[src/rtl/cmac_usplus_0_axis_pkt_mon.sv]
// Receive-side AXI4-Stream packet monitor for the CMAC example design.
// Checks length, keep encoding, MAC error flag and payload of every frame, and keeps counters.
module cmac_usplus_0_axis_pkt_mon #(
    parameter int unsigned PKT_NUM  = 1000,
    parameter int unsigned PKT_SIZE = 522,
    parameter logic [23:0] TIMEOUT  = 24'hFFFFFF
) (
    input  logic         aclk,
    input  logic         aresetn,
    input  logic         rx_axis_tvalid,
    input  logic [511:0] rx_axis_tdata,
    input  logic [63:0]  rx_axis_tkeep,
    input  logic         rx_axis_tlast,
    input  logic         rx_axis_tuser,
    input  logic         stat_rx_aligned,
    input  logic         lbus_tx_rx_restart_in,
    output logic         ctl_rx_enable,
    output logic [15:0]  pkt_ok_cnt,
    output logic [15:0]  pkt_err_cnt,
    output logic [31:0]  byte_cnt,
    output logic         rx_aligned_led,
    output logic         rx_busy_led,
    output logic         rx_done_led,
    output logic         rx_fail_led
);

    localparam logic [13:0] PktSize = 14'(PKT_SIZE);
    localparam logic [16:0] PktNum  = 17'(PKT_NUM);

    typedef enum logic [1:0] {StIdle, StWaitAlign, StRecv, StDone} state_e;

    state_e      state;
    logic        restart_q1;
    logic        restart_q2;
    logic        restart;
    logic [13:0] len_q;
    logic [7:0]  seq_q;
    logic        err_q;
    logic        in_frame_q;
    logic [23:0] idle_q;

    logic        keep_full;
    logic        keep_therm;
    logic        payload_err;
    logic        beat_err;
    logic [6:0]  keep_ones;
    logic [13:0] frame_len;
    logic        frame_bad;
    logic [16:0] pkt_total;
    logic [32:0] byte_sum;

    assign restart = restart_q1 & ~restart_q2;

    // len_q[7:6] is the beat index modulo 4, i.e. bits [7:6] of the frame byte offset.
    always_comb begin
        keep_ones   = '0;
        payload_err = 1'b0;
        for (int k = 0; k < 64; k++) begin
            keep_ones = keep_ones + 7'(rx_axis_tkeep[k]);
            if (rx_axis_tkeep[k] &&
                (rx_axis_tdata[8*k +: 8] != ({len_q[7:6], 6'(k)} ^ seq_q))) begin
                payload_err = 1'b1;
            end
        end
    end

    assign keep_full  = &rx_axis_tkeep;
    assign keep_therm = rx_axis_tkeep[0] &&
                        ((rx_axis_tkeep & (rx_axis_tkeep + 64'd1)) == 64'd0);
    assign beat_err   = payload_err |
                        (rx_axis_tlast ? (~keep_therm | rx_axis_tuser) : ~keep_full);
    assign frame_len  = len_q + 14'(keep_ones);
    assign frame_bad  = err_q | beat_err | (frame_len != PktSize);
    assign pkt_total  = {1'b0, pkt_ok_cnt} + {1'b0, pkt_err_cnt};
    assign byte_sum   = {1'b0, byte_cnt} + 33'(frame_len);

    assign rx_busy_led = (state == StRecv);
    assign rx_done_led = (state == StDone);

    always_ff @(posedge aclk or negedge aresetn) begin
        if (!aresetn) begin
            state          <= StIdle;
            ctl_rx_enable  <= 1'b0;
            pkt_ok_cnt     <= '0;
            pkt_err_cnt    <= '0;
            byte_cnt       <= '0;
            rx_aligned_led <= 1'b0;
            rx_fail_led    <= 1'b0;
            restart_q1     <= 1'b0;
            restart_q2     <= 1'b0;
            len_q          <= '0;
            seq_q          <= '0;
            err_q          <= 1'b0;
            in_frame_q     <= 1'b0;
            idle_q         <= '0;
        end else begin
            restart_q1     <= lbus_tx_rx_restart_in;
            restart_q2     <= restart_q1;
            rx_aligned_led <= stat_rx_aligned;
            if (restart) begin
                state         <= StWaitAlign;
                ctl_rx_enable <= 1'b1;
                pkt_ok_cnt    <= '0;
                pkt_err_cnt   <= '0;
                byte_cnt      <= '0;
                rx_fail_led   <= 1'b0;
                len_q         <= '0;
                seq_q         <= '0;
                err_q         <= 1'b0;
                in_frame_q    <= 1'b0;
                idle_q        <= '0;
            end else begin
                unique case (state)
                    StIdle: begin
                        state         <= StWaitAlign;
                        ctl_rx_enable <= 1'b1;
                    end
                    StWaitAlign: begin
                        idle_q <= '0;
                        if (stat_rx_aligned) begin
                            state <= StRecv;
                        end
                    end
                    StRecv: begin
                        if (rx_axis_tvalid) begin
                            idle_q <= '0;
                            if (rx_axis_tlast) begin
                                if (frame_bad) begin
                                    if (pkt_err_cnt != 16'hFFFF) begin
                                        pkt_err_cnt <= pkt_err_cnt + 16'd1;
                                    end
                                    rx_fail_led <= 1'b1;
                                end else begin
                                    if (pkt_ok_cnt != 16'hFFFF) begin
                                        pkt_ok_cnt <= pkt_ok_cnt + 16'd1;
                                    end
                                    byte_cnt <= byte_sum[32] ? 32'hFFFF_FFFF : byte_sum[31:0];
                                end
                                seq_q      <= seq_q + 8'd1;
                                len_q      <= '0;
                                err_q      <= 1'b0;
                                in_frame_q <= 1'b0;
                            end else begin
                                len_q      <= len_q + 14'd64;
                                err_q      <= err_q | beat_err;
                                in_frame_q <= 1'b1;
                            end
                        end else begin
                            idle_q <= idle_q + 24'd1;
                        end

                        if (!stat_rx_aligned) begin
                            state       <= StWaitAlign;
                            rx_fail_led <= 1'b1;
                            // A tlast in this cycle was already counted above.
                            if (!(rx_axis_tvalid && rx_axis_tlast) &&
                                (in_frame_q || rx_axis_tvalid)) begin
                                if (pkt_err_cnt != 16'hFFFF) begin
                                    pkt_err_cnt <= pkt_err_cnt + 16'd1;
                                end
                                seq_q      <= seq_q + 8'd1;
                                len_q      <= '0;
                                err_q      <= 1'b0;
                                in_frame_q <= 1'b0;
                            end
                        end else if (!rx_axis_tvalid && (idle_q == TIMEOUT - 24'd1)) begin
                            rx_fail_led <= 1'b1;
                            state       <= StDone;
                        end else if (pkt_total >= PktNum) begin
                            state <= StDone;
                        end
                    end
                    StDone: begin
                        state <= StDone;
                    end
                    default: begin
                        state <= StIdle;
                    end
                endcase
            end
        end
    end

endmodule

[config.mk]
export PLATFORM = ihp-sg13g2
export DESIGN_NAME = cmac_usplus_0_axis_pkt_mon
export DESIGN_NICKNAME = d
export VERILOG_FILES = /design/src/rtl/cmac_usplus_0_axis_pkt_mon.sv
export SDC_FILE = /design/constraint.sdc
export NUM_CORES = 1
export LEC_CHECK = 0
export BUFFER_PORTS_ARGS = -buffer_cell sg13g2_buf_4
export CAP_MARGIN = 20
export CORE_UTILIZATION = 40
export CTS_CLUSTER_DIAMETER = 100
export CTS_CLUSTER_SIZE = 6
export DETAILED_ROUTE_END_ITERATION = 10
export GPL_ROUTABILITY_DRIVEN = 0
export SLEW_MARGIN = 20
export SYNTH_ARGS = -nofsm -noshare
export SYNTH_HDL_FRONTEND = slang
export SYNTH_SLANG_ARGS = --single-unit
[constraint.sdc]
create_clock -name aclk -period 5.75 [get_ports aclk]
set_clock_uncertainty 0.05 [all_clocks]
set_input_delay 0.575 -clock aclk [delete_from_list [all_inputs] [get_ports aclk]]
set_output_delay 0.575 -clock aclk [all_outputs]
set_load 0.005 [all_outputs]
### Yosys cells after proc, flatten, opt, wreduce, memory -nomap -nowiden

Index checks and enable logic that the tools add are counted.

| storage, ports and cells | value |
|---|---|
| register bits after elaboration | 119 |
| bits of input ports | 583 |
| output and inout bits | 69 |
| word-level logic and storage cells | 449 |

| cells by class | value |
|---|---|
| add/subtract/negate cells | 72 |
| order comparisons | 1 |
| eq/ne operators | 77 |
| multiplexer cells | 128 |
| bitwise gates (word level) | 73 |
| reduce and logical (&&, ||, !) cells | 84 |

Operators by type and width:

| kind | count |
|---|---|
| inequality test 8 bit | 64 |
| XOR 8 bit | 64 |
| adder 7 x 1 -> 7 bit | 57 |
| two-way mux 16 bit | 15 |
| two-way mux 32 bit | 6 |
| two-way mux 1 bit | 86 |
| two-way mux 14 bit | 6 |
| logical AND 1 bit | 68 |
| adder 64 x 1 -> 64 bit (second input constant) | 1 |
| bitwise AND 64 bit | 1 |
| logical NOT 64 bit | 1 |
| AND reduction 64 bit | 1 |
| two-way mux 24 bit | 2 |
| two-way mux 8 bit | 6 |
| case mux 24 bit (2 select lines) | 1 |
| adder 32 x 14 -> 33 bit | 1 |
| adder 16 x 1 -> 16 bit (second input constant) | 2 |
| inequality test 16 bit (second input constant) | 2 |
| adder 24 x 1 -> 24 bit (second input constant) | 1 |
| equality test 24 bit (second input constant) | 1 |
| adder 16 x 16 -> 17 bit | 1 |
| greater-or-equal comparator 17 x 10 -> 1 bit (second input constant) | 1 |
| adder 14 x 7 -> 14 bit | 1 |
| adder 14 x 7 -> 14 bit (second input constant) | 1 |
| 28 further kinds | 45 |

### Logic depth before layout (Yosys ltp)

Gate-level depths: netlist of run 1.

| logic depth | value |
|---|---|
| depth in word-level cells | 78 |
| mapped depth | 36 |
| depth with buffers taken out | 23 |

### Least setup slack after synthesis of run 1

OpenSTA, ideal clock, no wires.

| timing | value |
|---|---|
| path type | input to register |
| from | input port rx_axis_tkeep[1] |
| to | register byte_cnt[30] |
| library setup time | 0.122 ns |
| data arrival time | 4.686 ns |
| data required time | 5.578 ns |
| path slack | 0.892 ns |
| stages on the path | 36 |
| buffers on the path | 13 |
| cell sequence | buf_2 o21ai_1 a21o_1 buf_1 nand4_1 and3_1 buf_2 or2_1 buf_2 xnor2_1 xnor2_1 xor2_1 buf_4 nor4_1 nor4_1 a21oi_2 or3_1 buf_2 nand3_1 buf_1 o21ai_1 buf_4 a21o_2 buf_8 xnor2_1 o21ai_1 a221oi_1 buf_4 nand3_1 buf_4 a221oi_1 and4_1 buf_8 buf_16 and4_1 mux2_1 |

| on the way | value |
|---|---|
| longest elaborated chain between the ends | 71 |
| elaborated cells between the ends (all ways) | 150 |
| those cells by class | 66 x add/sub; 2 x eq/ne; 70 x mux; 7 x bitwise; 5 x reduce/logical |

RTL lines:

| what | RTL line | text |
|---|---|---|
| start: declaration | 12 | `input logic [63:0] rx_axis_tkeep,` |
| adder 1 x 1 -> 2 bit | 59 | `keep_ones = keep_ones + 7'(rx_axis_tkeep[k]);` |
| adder 2 x 1 -> 3 bit | 59 |  |
| adder 3 x 1 -> 4 bit | 59 |  |
| adder 4 x 1 -> 5 bit | 59 |  |
| adder 5 x 1 -> 6 bit | 59 |  |
| adder 6 x 1 -> 7 bit | 59 |  |
| adder 7 x 1 -> 7 bit (57 in series) | 59 |  |
| adder 14 x 7 -> 14 bit | 72 | `assign frame_len = len_q + 14'(keep_ones);` |
| adder 32 x 14 -> 33 bit | 75 | `assign byte_sum = {1'b0, byte_cnt} + 33'(frame_len);` |
| two-way mux 32 bit | 137 | `byte_cnt <= byte_sum[32] ? 32'hFFFF_FFFF : byte_sum[31:0];` |
| two-way mux 32 bit | 128 | `if (frame_bad) begin` |
| two-way mux 32 bit | 127 | `if (rx_axis_tlast) begin` |
| two-way mux 32 bit | 125 | `if (rx_axis_tvalid) begin` |
| two-way mux 32 bit | 113 | `unique case (state)` |
| two-way mux 32 bit | 100 | `if (restart) begin` |
| end signal: assignment | 137 |  |
| end: declaration | 20 | `output logic [31:0] byte_cnt,` |

Parallel ways exist; a longest one is shown, timed or not. The select of a mux whose other input is x is not followed.
A chain may end at the register's enable or synchronous reset.

### Worst setup path in the final report of run 1

| timing | value |
|---|---|
| from | input port rx_axis_tkeep[23] |
| to | register byte_cnt[25] |

| on the way | value |
|---|---|
| longest elaborated chain between the ends | 49 |
| elaborated cells between the ends (all ways) | 106 |
| those cells by class | 44 x add/sub; 2 x eq/ne; 48 x mux; 7 x bitwise; 5 x reduce/logical |

RTL lines:

| what | RTL line |
|---|---|
| adder 7 x 1 -> 7 bit (41 in series) | 59 |
| adder 14 x 7 -> 14 bit | 72 |
| adder 32 x 14 -> 33 bit | 75 |
| two-way mux 32 bit | 137 |
| two-way mux 32 bit | 128 |
| two-way mux 32 bit | 127 |
| two-way mux 32 bit | 125 |
| two-way mux 32 bit | 113 |
| two-way mux 32 bit | 100 |

Parallel ways exist; a longest one is shown, timed or not. The select of a mux whose other input is x is not followed.

==> results by group, run 1 <==
GRT
  – Overflow left after global routing: 0
  – Vias in the first global route: 21015
  – Largest net degree at the start of global routing: 17
  – GRT Util Overall: 15.4%
  – First-pass GRT wire length: 175000 um
  – Initial antenna violation count: 0

Route
  – Final wirelength: 125000 um
  – Avg WL per Cell: 38.6 um
  – Pre-Repair DR Iteration Count: 5
  – Vias: 21177
  – DRT antenna net count: 0
  – DRT iter0 DRCs: 1672
  – # DRC: 0
  – Via-per-instance ratio: 6.53

Cells and area
  – Final nets: 3818
  – Share of cells above drive strength 1: 22.7%
  – ANT cells: 0
  – Area grow syn2layout: 31.7%

Logic synthesis
  – Main synth FF type: dfrbpq_1
  – Mapped Cells: 2666
  – Seq cells post-synth: 119
  – Syn Area/Cell: 12.4 um^2
  – Synth area leader: dfrbpq_1
  – Seq/Total Area, Yosys: 17.7%
  – Synth top area share: 17.7%
  – Yosys cell types: 36
  – Syn Nets: 3249
  – Syn. warnings: 1
  – Largest cells by area after synthesis: dfrbpq_1 (18%), xor2_1 (16%), xnor2_1 (14%), buf_1 (5.5%), o21ai_1 (4.3%)
  – Synthesized area: 33000 um^2

Clock tree
  – Root Driver: buf_16
  – CTS Buf Count: 49
  – Worst-skew pair later-pin latency: 0.29 ns
  – Clock H-tree levels: 5
  – Clock Sinks: 119
  – Clk buf depth: 3
  – Register clock-pin slew on the reported worst setup and hold paths: 0.02 ns
  – CTS tree: built

Timing
  – Post-route setup TNS: 0 ns
  – Peak Freq: 0.189 GHz
  – Count of final max-slew check failures: 0
  – Final Hold Violating Endpoints: 0
  – RSZ-0062 raised after global routing: no
  – Final period utilization: 92.0%
  – Slew HR: 79.2%
  – Tmin final: 5.29 ns
  – Worst-Margin Slew: 0.521 ns
  – Max-fanout violation count: 1
  – Final hold slack: 0.241 ns
  – Final setup violation count: 0
  – Final Worst Setup Slack: 0.462 ns

Die
  – Die Width: 322 um
  – Rows: 75
  – Initial Util: 40.6%
  – I/O pin cnt: 652
  – Total core area: 81200 um^2
  – Die area: 104000 um^2
  – Die Ht: 322 um
  – Number of tapcells: 0

Critical path
  – CP Class: input pin to flop
  – CP peak stage delay: 0.30 ns
  – Worst path most repeated cell: o21ai_1
  – CP Max Fanout: 7
  – Startpoint type of the worst setup path: input pin
  – Worst EP required: 5.84 ns
  – Crit-path slowest cell: and4_1
  – Worst Path Arrival: 5.38 ns
  – CP Capture Type: flop

Pwr
  – Max VDD drop: 11900 uV
  – Leak: 2680 nW
  – PD cells: 152 nW/um^2
  – Design Power: 6.61 mW

Min path
  – Worst min path class: flop to flop

Placement
  – Port Buf Inserts: 651
  – Dpl hpwl: 110000 um
  – Pre-CTS setup slack: 0.0322 ns

Run status
  – Status: finished with violations
  – Failing checks: max-fanout violations

Run
  – Max Cap Viol: 0
## flip-flops by register name (all words and copies together), names as in the netlist, 2 cells and up
signal       flops
byte_cnt        32
idle_q          24
pkt_err_cnt     16
pkt_ok_cnt      16
len_q           14
seq_q            8
state            2
## logic make-up (layout without fill, tap and decap cells)
kind of cell / after synthesis / after routing / synth area share (%)
muxes: 16 / 16 / 0.881
and+or+nand+nor: 1053 / 1053 / 29.7
DFF: 119 / 119 / 17.7
buffers and inverters: 403 / 979 / 9.47
AOI/OAI and AO/OA: 397 / 397 / 12.5
xor gates and xnor gates: 678 / 678 / 29.9
## cell usage after synthesis (3+ instances only)
library cell  instances
nand3b_1              7
and2_1               93
buf_4                16
nand2_1             142
nor4_1               60
nand2b_1             27
o21ai_1             157
inv_1                84
nor2_1              176
and4_1               25
or3_1                17
nand4_1             108
nand3_1             150
a21oi_1             113
dfrbpq_1            119
buf_2                44
or2_1                44
buf_8                 7
nor2_2                3
nor3_2                7
nor2b_1              21
a21oi_2              12
xnor2_1             325
a21o_1               27
a221oi_1             49
and3_1               38
mux2_1               16
xor2_1              353
a22oi_1              38
or4_1                14
buf_1               251
nor3_1              119
## final cells by class
class	count	area, um^2
Fill cell	4702	37800
Multi-Input combinational cell	2144	24000
Timing Repair Buffer	837	10800
Sequential cell	119	5830
Clock buffer	49	2220
Inverter	84	457
Clock inverter	9	49.0
## power by group
group / switching, mW / internal (mW)
registers: 0.00970 / 1.13
logic: 2.19 / 1.64
clock network: 0.407 / 1.24
## layout by cell type, fill, tap and decap left out, drive strengths merged, types with 28 or more instances in the layout
cell    synthesis  routed
a21o           28      28
xor2          353     353
and3           38      38
nor2          179     179
buf           319     886
xnor2         325     325
a22oi          38      38
inv            84      93
nand2         143     143
nand3         150     150
a21oi         125     125
nor4           60      60
nand4         108     108
and2           93      93
or2            44      44
dfrbpq        119     119
nor3          126     126
o21ai         157     157
a221oi         49      49
## worst max-delay path, delay by kind of cell
kind                   cells  cell delay (ns)
AND/OR/NAND/NOR            8             1.37
XOR/XNOR                   3             0.49
buffers and inverters      6             0.81
AO/OA/AOI/OAI             12             2.15
## what timing repair did
action                                 in CTS  in global routing
gates resized for setup                     0                  1
hold buffers                                0                  0
setup endpoints to repair                   0                 32
endpoints found under the hold margin       0                  0
setup buffers                               0                  6
## metal layers
metal | global-route usage [%] | vias up | wire (um)
Metal3 | 26.8 | 889 | 60200
Metal4 | 0.628 | 49 | 7230
Metal5 | 0.137 | - | 713
Metal1 | - | 10220 | -
Metal2 | 34.8 | 10019 | 56900
## metrics by stage
step,util (%),instances,area (um^2)
2_1_floorplan,-,2666,33000
3_3_place_gp,50.6,3178,41100
3_5_place_dp,50.6,3178,41100
4_1_cts,53.4,3236,43300
5_1_grt,53.4,3242,43400
6_report,53.4,3242,43400
## path summary, 6_finish.rpt
| path | startpoint | to | slack (ns) | cells past startpoint |
|---|---|---|---|---|
| setup reg to reg | len_q[0]$_DFFE_PN0P_ | byte_cnt[25]$_DFFE_PN0P_ | 0.89 | 27 |
| hold / removal | idle_q[15]$_DFFE_PN0P_ | idle_q[15]$_DFFE_PN0P_ | 0.24 | 1 |
| hold reg to reg | idle_q[15]$_DFFE_PN0P_ | idle_q[15]$_DFFE_PN0P_ | 0.24 | 1 |
| setup / recovery | rx_axis_tkeep[23] | byte_cnt[25]$_DFFE_PN0P_ | 0.46 | 29 |
| max in group asynchronous | aresetn | pkt_ok_cnt[10]$_DFFE_PN0P_ | 3.94 | 6 |
| min in group asynchronous | aresetn | byte_cnt[26]$_DFFE_PN0P_ | 0.45 | 1 |
Note: power is estimated with default switching activity, not from simulation.
==> run 2: changes to the inputs <==
Settings changed: CORE_UTILIZATION 40 to 56, PLACE_DENSITY set to 0.85.
==> results by group, run 2 (same netlist as run 1, synthesis figures left out) <==
Cells and area
  – Area grow syn2layout: 29.7%
  – Most common cell after layout, fill and taps aside: buf_4
  – Most frequent cells in the layout: buf_4 (652), xor2_1 (353), xnor2_1 (325)
  – Non-filler instance count after layout: 3249 (+0.22%)
  – Util after Layout: 74.2% (+21 points)
  – Final nets: 3825 (+0.18%)
  – Top reg by flops: byte_cnt
  – Number of flip-flops in the largest register: 32 (unchanged)
  – ANT cells: 0 (unchanged)
  – Biggest regs: byte_cnt: 32 flops, idle_q: 24 flops
  – Finished layout cell area: 42800 um^2 (-1.5%)
  – Share of cells above drive strength 1: 22.7% (+0.074 points)

Timing
  – Tmin final: 5.36 ns (+0.0675 ns)
  – Slew HR: 78.1% (-1.1 points)
  – Final setup violation count: 0 (unchanged)
  – Worst-Margin Slew: 0.550 ns (+0.0284 ns)
  – Final period utilization: 93.1% (+1.2 points)
  – Max-fanout violation count: 1 (unchanged)
  – Post-route setup TNS: 0 ns (unchanged)
  – Final hold slack: 0.247 ns (+0.00605 ns)
  – Final Hold Violating Endpoints: 0 (unchanged)
  – Final Worst Setup Slack: 0.395 ns (-0.0675 ns)
  – Count of final max-slew check failures: 0 (unchanged)
  – Peak Freq: 0.187 GHz (-1.3%)
  – RSZ-0062 raised after global routing: no

Critical path
  – CP Capture Type: flop
  – Worst EP required: 5.92 ns (+0.08 ns)
  – CP Max Fanout: 8 (+1)
  – Worst Path Arrival: 5.52 ns (+0.14 ns)
  – Worst path most repeated cell: xnor2_1
  – Worst Path Buf+Inv: 5 (-1)
  – Startpoint type of the worst setup path: input pin
  – CP peak stage delay: 0.30 ns (about the same)
  – Crit-path slowest cell: and4_1
  – CP Class: input pin to flop
  – Crit-path leading delay family: compound AO/OA/AOI/OAI gates

Route
  – Final wirelength: 120000 um (-3.9%)
  – Avg WL per Cell: 37.0 um (-4.1%)
  – DRT antenna net count: 0 (unchanged)
  – DRT iter0 DRCs: 2108 (+26%)
  – Via-per-instance ratio: 6.88 (+5.3%)
  – Vias: 22342 (+5.5%)
  – Pre-Repair DR Iteration Count: 5 (unchanged)
  – # DRC: 0 (unchanged)

Placement
  – Dpl cells: 3178 (unchanged)
  – Pre-CTS setup slack: 0.0501 ns (+0.0179 ns)
  – Port Buf Inserts: 651 (unchanged)
  – Dpl hpwl: 105000 um (-4.6%)
  – Placed Area: 41100 um^2 (about the same)

Die
  – Total core area: 57600 um^2 (-29%)
  – Die Ht: 278 um (-14%)
  – I/O pin cnt: 652 (unchanged)
  – Die Width: 278 um (-14%)
  – Die area: 77100 um^2 (-26%)
  – Number of tapcells: 0 (unchanged)
  – Rows: 63 (-16%)
  – Initial Util: 57.2% (+17 points)

Pwr
  – Leak: 1300 nW (-52%)
  – PD cells: 141 nW/um^2 (-7.2%)
  – Design Power: 6.05 mW (-8.6%)
  – Max VDD drop: 8220 uV (-31%)

GRT
  – Overflow left after global routing: 0 (unchanged)
  – Largest net degree at the start of global routing: 17 (unchanged)
  – GRT Util Overall: 19.9% (+4.5 points)
  – Vias in the first global route: 21004 (-0.052%)
  – First-pass GRT wire length: 171000 um (-2.7%)
  – Initial antenna violation count: 0 (unchanged)

Min path
  – Worst min path class: flop to flop

Run status
  – Failing checks: max-fanout violations
  – Status: finished with violations

Run
  – Max Cap Viol: 0 (unchanged)

Clock tree
  – Register clock-pin slew on the reported worst setup and hold paths: 0.02 ns (about the same)
  – Worst-skew pair later-pin latency: 0.37 ns (+0.08 ns)
  – CTS tree: built
  – Clk buf depth: 3 (unchanged)
  – CTS Buf Count: 49 (unchanged)
  – Root Driver: buf_8
  – Resize count post-CTS: 0 (unchanged)
  – Clock Sinks: 119 (unchanged)
  – Clock H-tree levels: 5 (unchanged)
==> run 2: cell types whose count changed in the layout (fill, tap and decap cells not counted) <==
cell    previous run  this run
buf_8              1        34
buf_4            651       652
nor2_2             4         3
buf_2              8        12
buf_1            177       179
nor2_1           175       176
buf_16            49        16
==> run 2: layer usage <==
metal   wire length, um  share of wire (%)  GRT usage [%]
Metal2            51600                 43           45.8
Metal3            55000                 46           32.8
Metal4            11800                9.8           1.98
Metal5             1670                1.4          0.512
==> run 2: layout make-up <==
type / instances / area (um^2)
fillers: 2535 / 14900
clock buffers: 49 / 1500
repair buffers: 844 / 10900
clock inverters: 9 / 49.0
multi-input cells: 2144 / 24000
inverters: 84 / 457
flip-flops and latches: 119 / 5830
==> run 2: worst paths after layout <==
path                                        start                          to  slack (ns)  cells after the start
max                             rx_axis_tkeep[39]    byte_cnt[22]$_DFFE_PN0P_        0.39                     28
min                        idle_q[23]$_DFFE_PN0P_      idle_q[23]$_DFFE_PN0P_        0.25                      1
max reg2reg                  len_q[0]$_DFFE_PN0P_    byte_cnt[22]$_DFFE_PN0P_        0.73                     26
min reg2reg                idle_q[23]$_DFFE_PN0P_      idle_q[23]$_DFFE_PN0P_        0.25                      1
max in group asynchronous                 aresetn  pkt_err_cnt[2]$_DFFE_PN0P_        4.27                      5
min in group asynchronous                 aresetn    byte_cnt[18]$_DFFE_PN0P_        0.36                      1
==> run 2: where the power goes <==
group          internal, mW  switching, mW
clock network         0.828          0.333
registers              1.13        0.00994
logic                  1.57           2.17
==> run 2: what timing repair did <==
action / 4_1_cts / 5_1_grt
setup endpoints to repair: 0 / 15
setup buffers: 0 / 13
hold buffers: 0 / 0
==> run 3: changes to the inputs <==
Settings changed: CORE_UTILIZATION 56 to 50, PLACE_DENSITY 0.85 to 0.77.
==> results by group, run 3 (same netlist as run 1, synthesis figures left out) <==
Run status
  – Status: finished with violations
  – Failing checks: max-fanout violations

Route
  – Metal2 Routed Length: 52500 um (+1.6%)
  – # DRC: 0 (unchanged)
  – Pre-Repair DR Iteration Count: 5 (unchanged)
  – DRT iter0 DRCs: 1886 (-11%)
  – WL Metal3: 56400 um (+2.5%)
  – DRT antenna net count: 0 (unchanged)
  – Avg WL per Cell: 36.8 um (-0.46%)
  – Metal4 wire length: 8840 um (-25%)
  – Top layer in use: Metal5
  – Vias: 21696 (-2.9%)
  – Final wirelength: 119000 um (-0.85%)
  – Via-per-instance ratio: 6.70 (-2.5%)

Timing
  – Final period utilization: 92.6% (-0.50 points)
  – Final setup violation count: 0 (unchanged)
  – Worst-Margin Slew: 0.625 ns (+0.0758 ns)
  – Slew HR: 75.1% (-3.0 points)
  – Final hold slack: 0.245 ns (-0.00196 ns)
  – Count of final max-slew check failures: 0 (unchanged)
  – Post-route setup TNS: 0 ns (unchanged)
  – Final Worst Setup Slack: 0.424 ns (+0.0289 ns)
  – RSZ-0062 raised after global routing: no
  – Peak Freq: 0.188 GHz (+0.54%)
  – Max-fanout violation count: 1 (unchanged)
  – Final Hold Violating Endpoints: 0 (unchanged)
  – Tmin final: 5.33 ns (-0.0289 ns)

Pwr
  – Clock share of power: 19.3% (about the same)
  – PD cells: 141 nW/um^2 (-0.48%)
  – Net Sw Power: 2.50 mW (-0.50%)
  – Seq pwr share: 19.0% (about the same)
  – Comb power frac: 61.7% (-0.2 points)
  – Max VDD drop: 8310 uV (+1.1%)
  – Switching share of power: 41.6% (+0.085 points)
  – Leak: 1710 nW (+32%)
  – Pint: 3.50 mW (-0.86%)

Critical path
  – Crit-path leading delay family: compound AO/OA/AOI/OAI gates
  – Worst Path Arrival: 5.49 ns (-0.03 ns)
  – CP Class: input pin to flop
  – CP Capture Type: flop
  – CP peak stage delay: 0.34 ns (+0.04 ns)
  – Startpoint type of the worst setup path: input pin
  – Worst EP required: 5.92 ns (about the same)
  – Worst Path Buf+Inv: 5 (unchanged)
  – Crit-path slowest cell: o21ai_1
  – CP Max Fanout: 8 (unchanged)

Clock tree
  – Resize count post-CTS: 0 (unchanged)
  – Clk buf depth: 3 (unchanged)
  – Clock H-tree levels: 5 (unchanged)
  – CTS tree: built
  – Clock Sinks: 119 (unchanged)
  – Setup bufs post-CTS: 0 (unchanged)
  – CTS Buf Count: 49 (unchanged)
  – Hold buffer count at cts: 0 (unchanged)
  – Register clock-pin slew on the reported worst setup and hold paths: 0.02 ns (about the same)
  – Root Driver: buf_8
  – Worst-skew pair later-pin latency: 0.36 ns (about the same)

Cells and area
  – Biggest regs: byte_cnt: 32 flops, idle_q: 24 flops
  – Fill cell count: 3329 (+31%)
  – Number of flip-flops in the largest register: 32 (unchanged)
  – Most frequent cells in the layout: buf_4 (651), xor2_1 (353), xnor2_1 (325)
  – Top reg by flops: byte_cnt
  – Most common cell after layout, fill and taps aside: buf_4
  – Non-filler instance count after layout: 3236 (-0.40%)
  – Share of cells above drive strength 1: 22.8% (+0.091 points)
  – Final nets: 3812 (-0.34%)
  – ANT cells: 0 (unchanged)
  – Area grow syn2layout: 29.4%

Run
  – Max Cap Viol: 0 (unchanged)

GRT
  – Initial antenna violation count: 0 (unchanged)
  – Vias in the first global route: 20916 (-0.42%)
  – GRT Util Overall: 17.8% (-2.1 points)
  – Overflow left after global routing: 0 (unchanged)
  – First-pass GRT wire length: 169000 um (-0.80%)
  – Largest net degree at the start of global routing: 17 (unchanged)

Die
  – Die Ht: 292 um (+5.1%)
  – Rows: 67 (+6.3%)
  – Initial Util: 50.8% (-6.4 points)
  – I/O pin cnt: 652 (unchanged)
  – Die Width: 292 um (+5.1%)
  – Total core area: 64900 um^2 (+13%)
  – Die area: 85100 um^2 (+10%)
  – Number of tapcells: 0 (unchanged)

Placement
  – Port Buf Inserts: 651 (unchanged)
  – Dpl cells: 3178 (unchanged)
  – Dpl hpwl: 104000 um (-0.96%)
  – Pre-CTS setup slack: 0.226 ns (+0.176 ns)

Min path
  – Worst min path class: flop to flop
## run 3: cell count changes in the layout (fill, tap and decap cells not counted)
cell and delta:
buf_4 -1, nor2_2 +1, buf_1 -12, nor2_1 -1
## run 3: worst paths after layout
check	startpoint	end	slack [ns]	cells past startpoint
min in group asynchronous	aresetn	state[1]$_DFFE_PN0P_	0.57	2
setup / recovery	rx_axis_tkeep[29]	byte_cnt[23]$_DFFE_PN0P_	0.42	28
max in group asynchronous	aresetn	pkt_ok_cnt[14]$_DFFE_PN0P_	4.05	6
hold / removal	idle_q[16]$_DFFE_PN0P_	idle_q[16]$_DFFE_PN0P_	0.24	1
hold reg to reg	idle_q[16]$_DFFE_PN0P_	idle_q[16]$_DFFE_PN0P_	0.24	1
setup reg to reg	len_q[0]$_DFFE_PN0P_	byte_cnt[23]$_DFFE_PN0P_	0.81	27
## run 3: layout make-up
cell class,instances,area (um^2),share of cell area (%)
multi-input combinational,2144,24000,56.3
timing repair buffer,831,10800,25.3
sequential,119,5830,13.7
clock buffer,49,1500,3.53
inverter,84,457,1.07
clock inverter,9,49.0,0.115
## run 3: routing by layer
metal	global-route usage (%)	up-vias
Metal3	30.6	1258
Metal1	-	10227
Metal5	0.324	-
Metal4	1.26	90
Metal2	40.1	10121
## run 3: power by group through the flow
stage / registers (mW) / clock network (mW) / logic, mW
floorplan: 1.14 / 0 / 3.02
global route: 1.14 / 1.21 / 4.04
global placement: 1.15 / 0 / 3.50
detailed placement: 1.15 / 0 / 3.63
CTS: 1.14 / 1.16 / 3.64
finish: 1.14 / 1.16 / 3.70
## run 3: metrics by stage
| stage | power, mW | util [%] | cell area, um^2 |
|---|---|---|---|
| after global routing | 6.39 | 65.7 | 42700 |
| final | 6.00 | 65.7 | 42700 |
| after CTS | 5.94 | 65.7 | 42700 |
| after detailed placement | 4.78 | 63.3 | 41100 |
| after floorplan | 4.16 | - | 33000 |
| after global placement | 4.65 | 63.3 | 41100 |
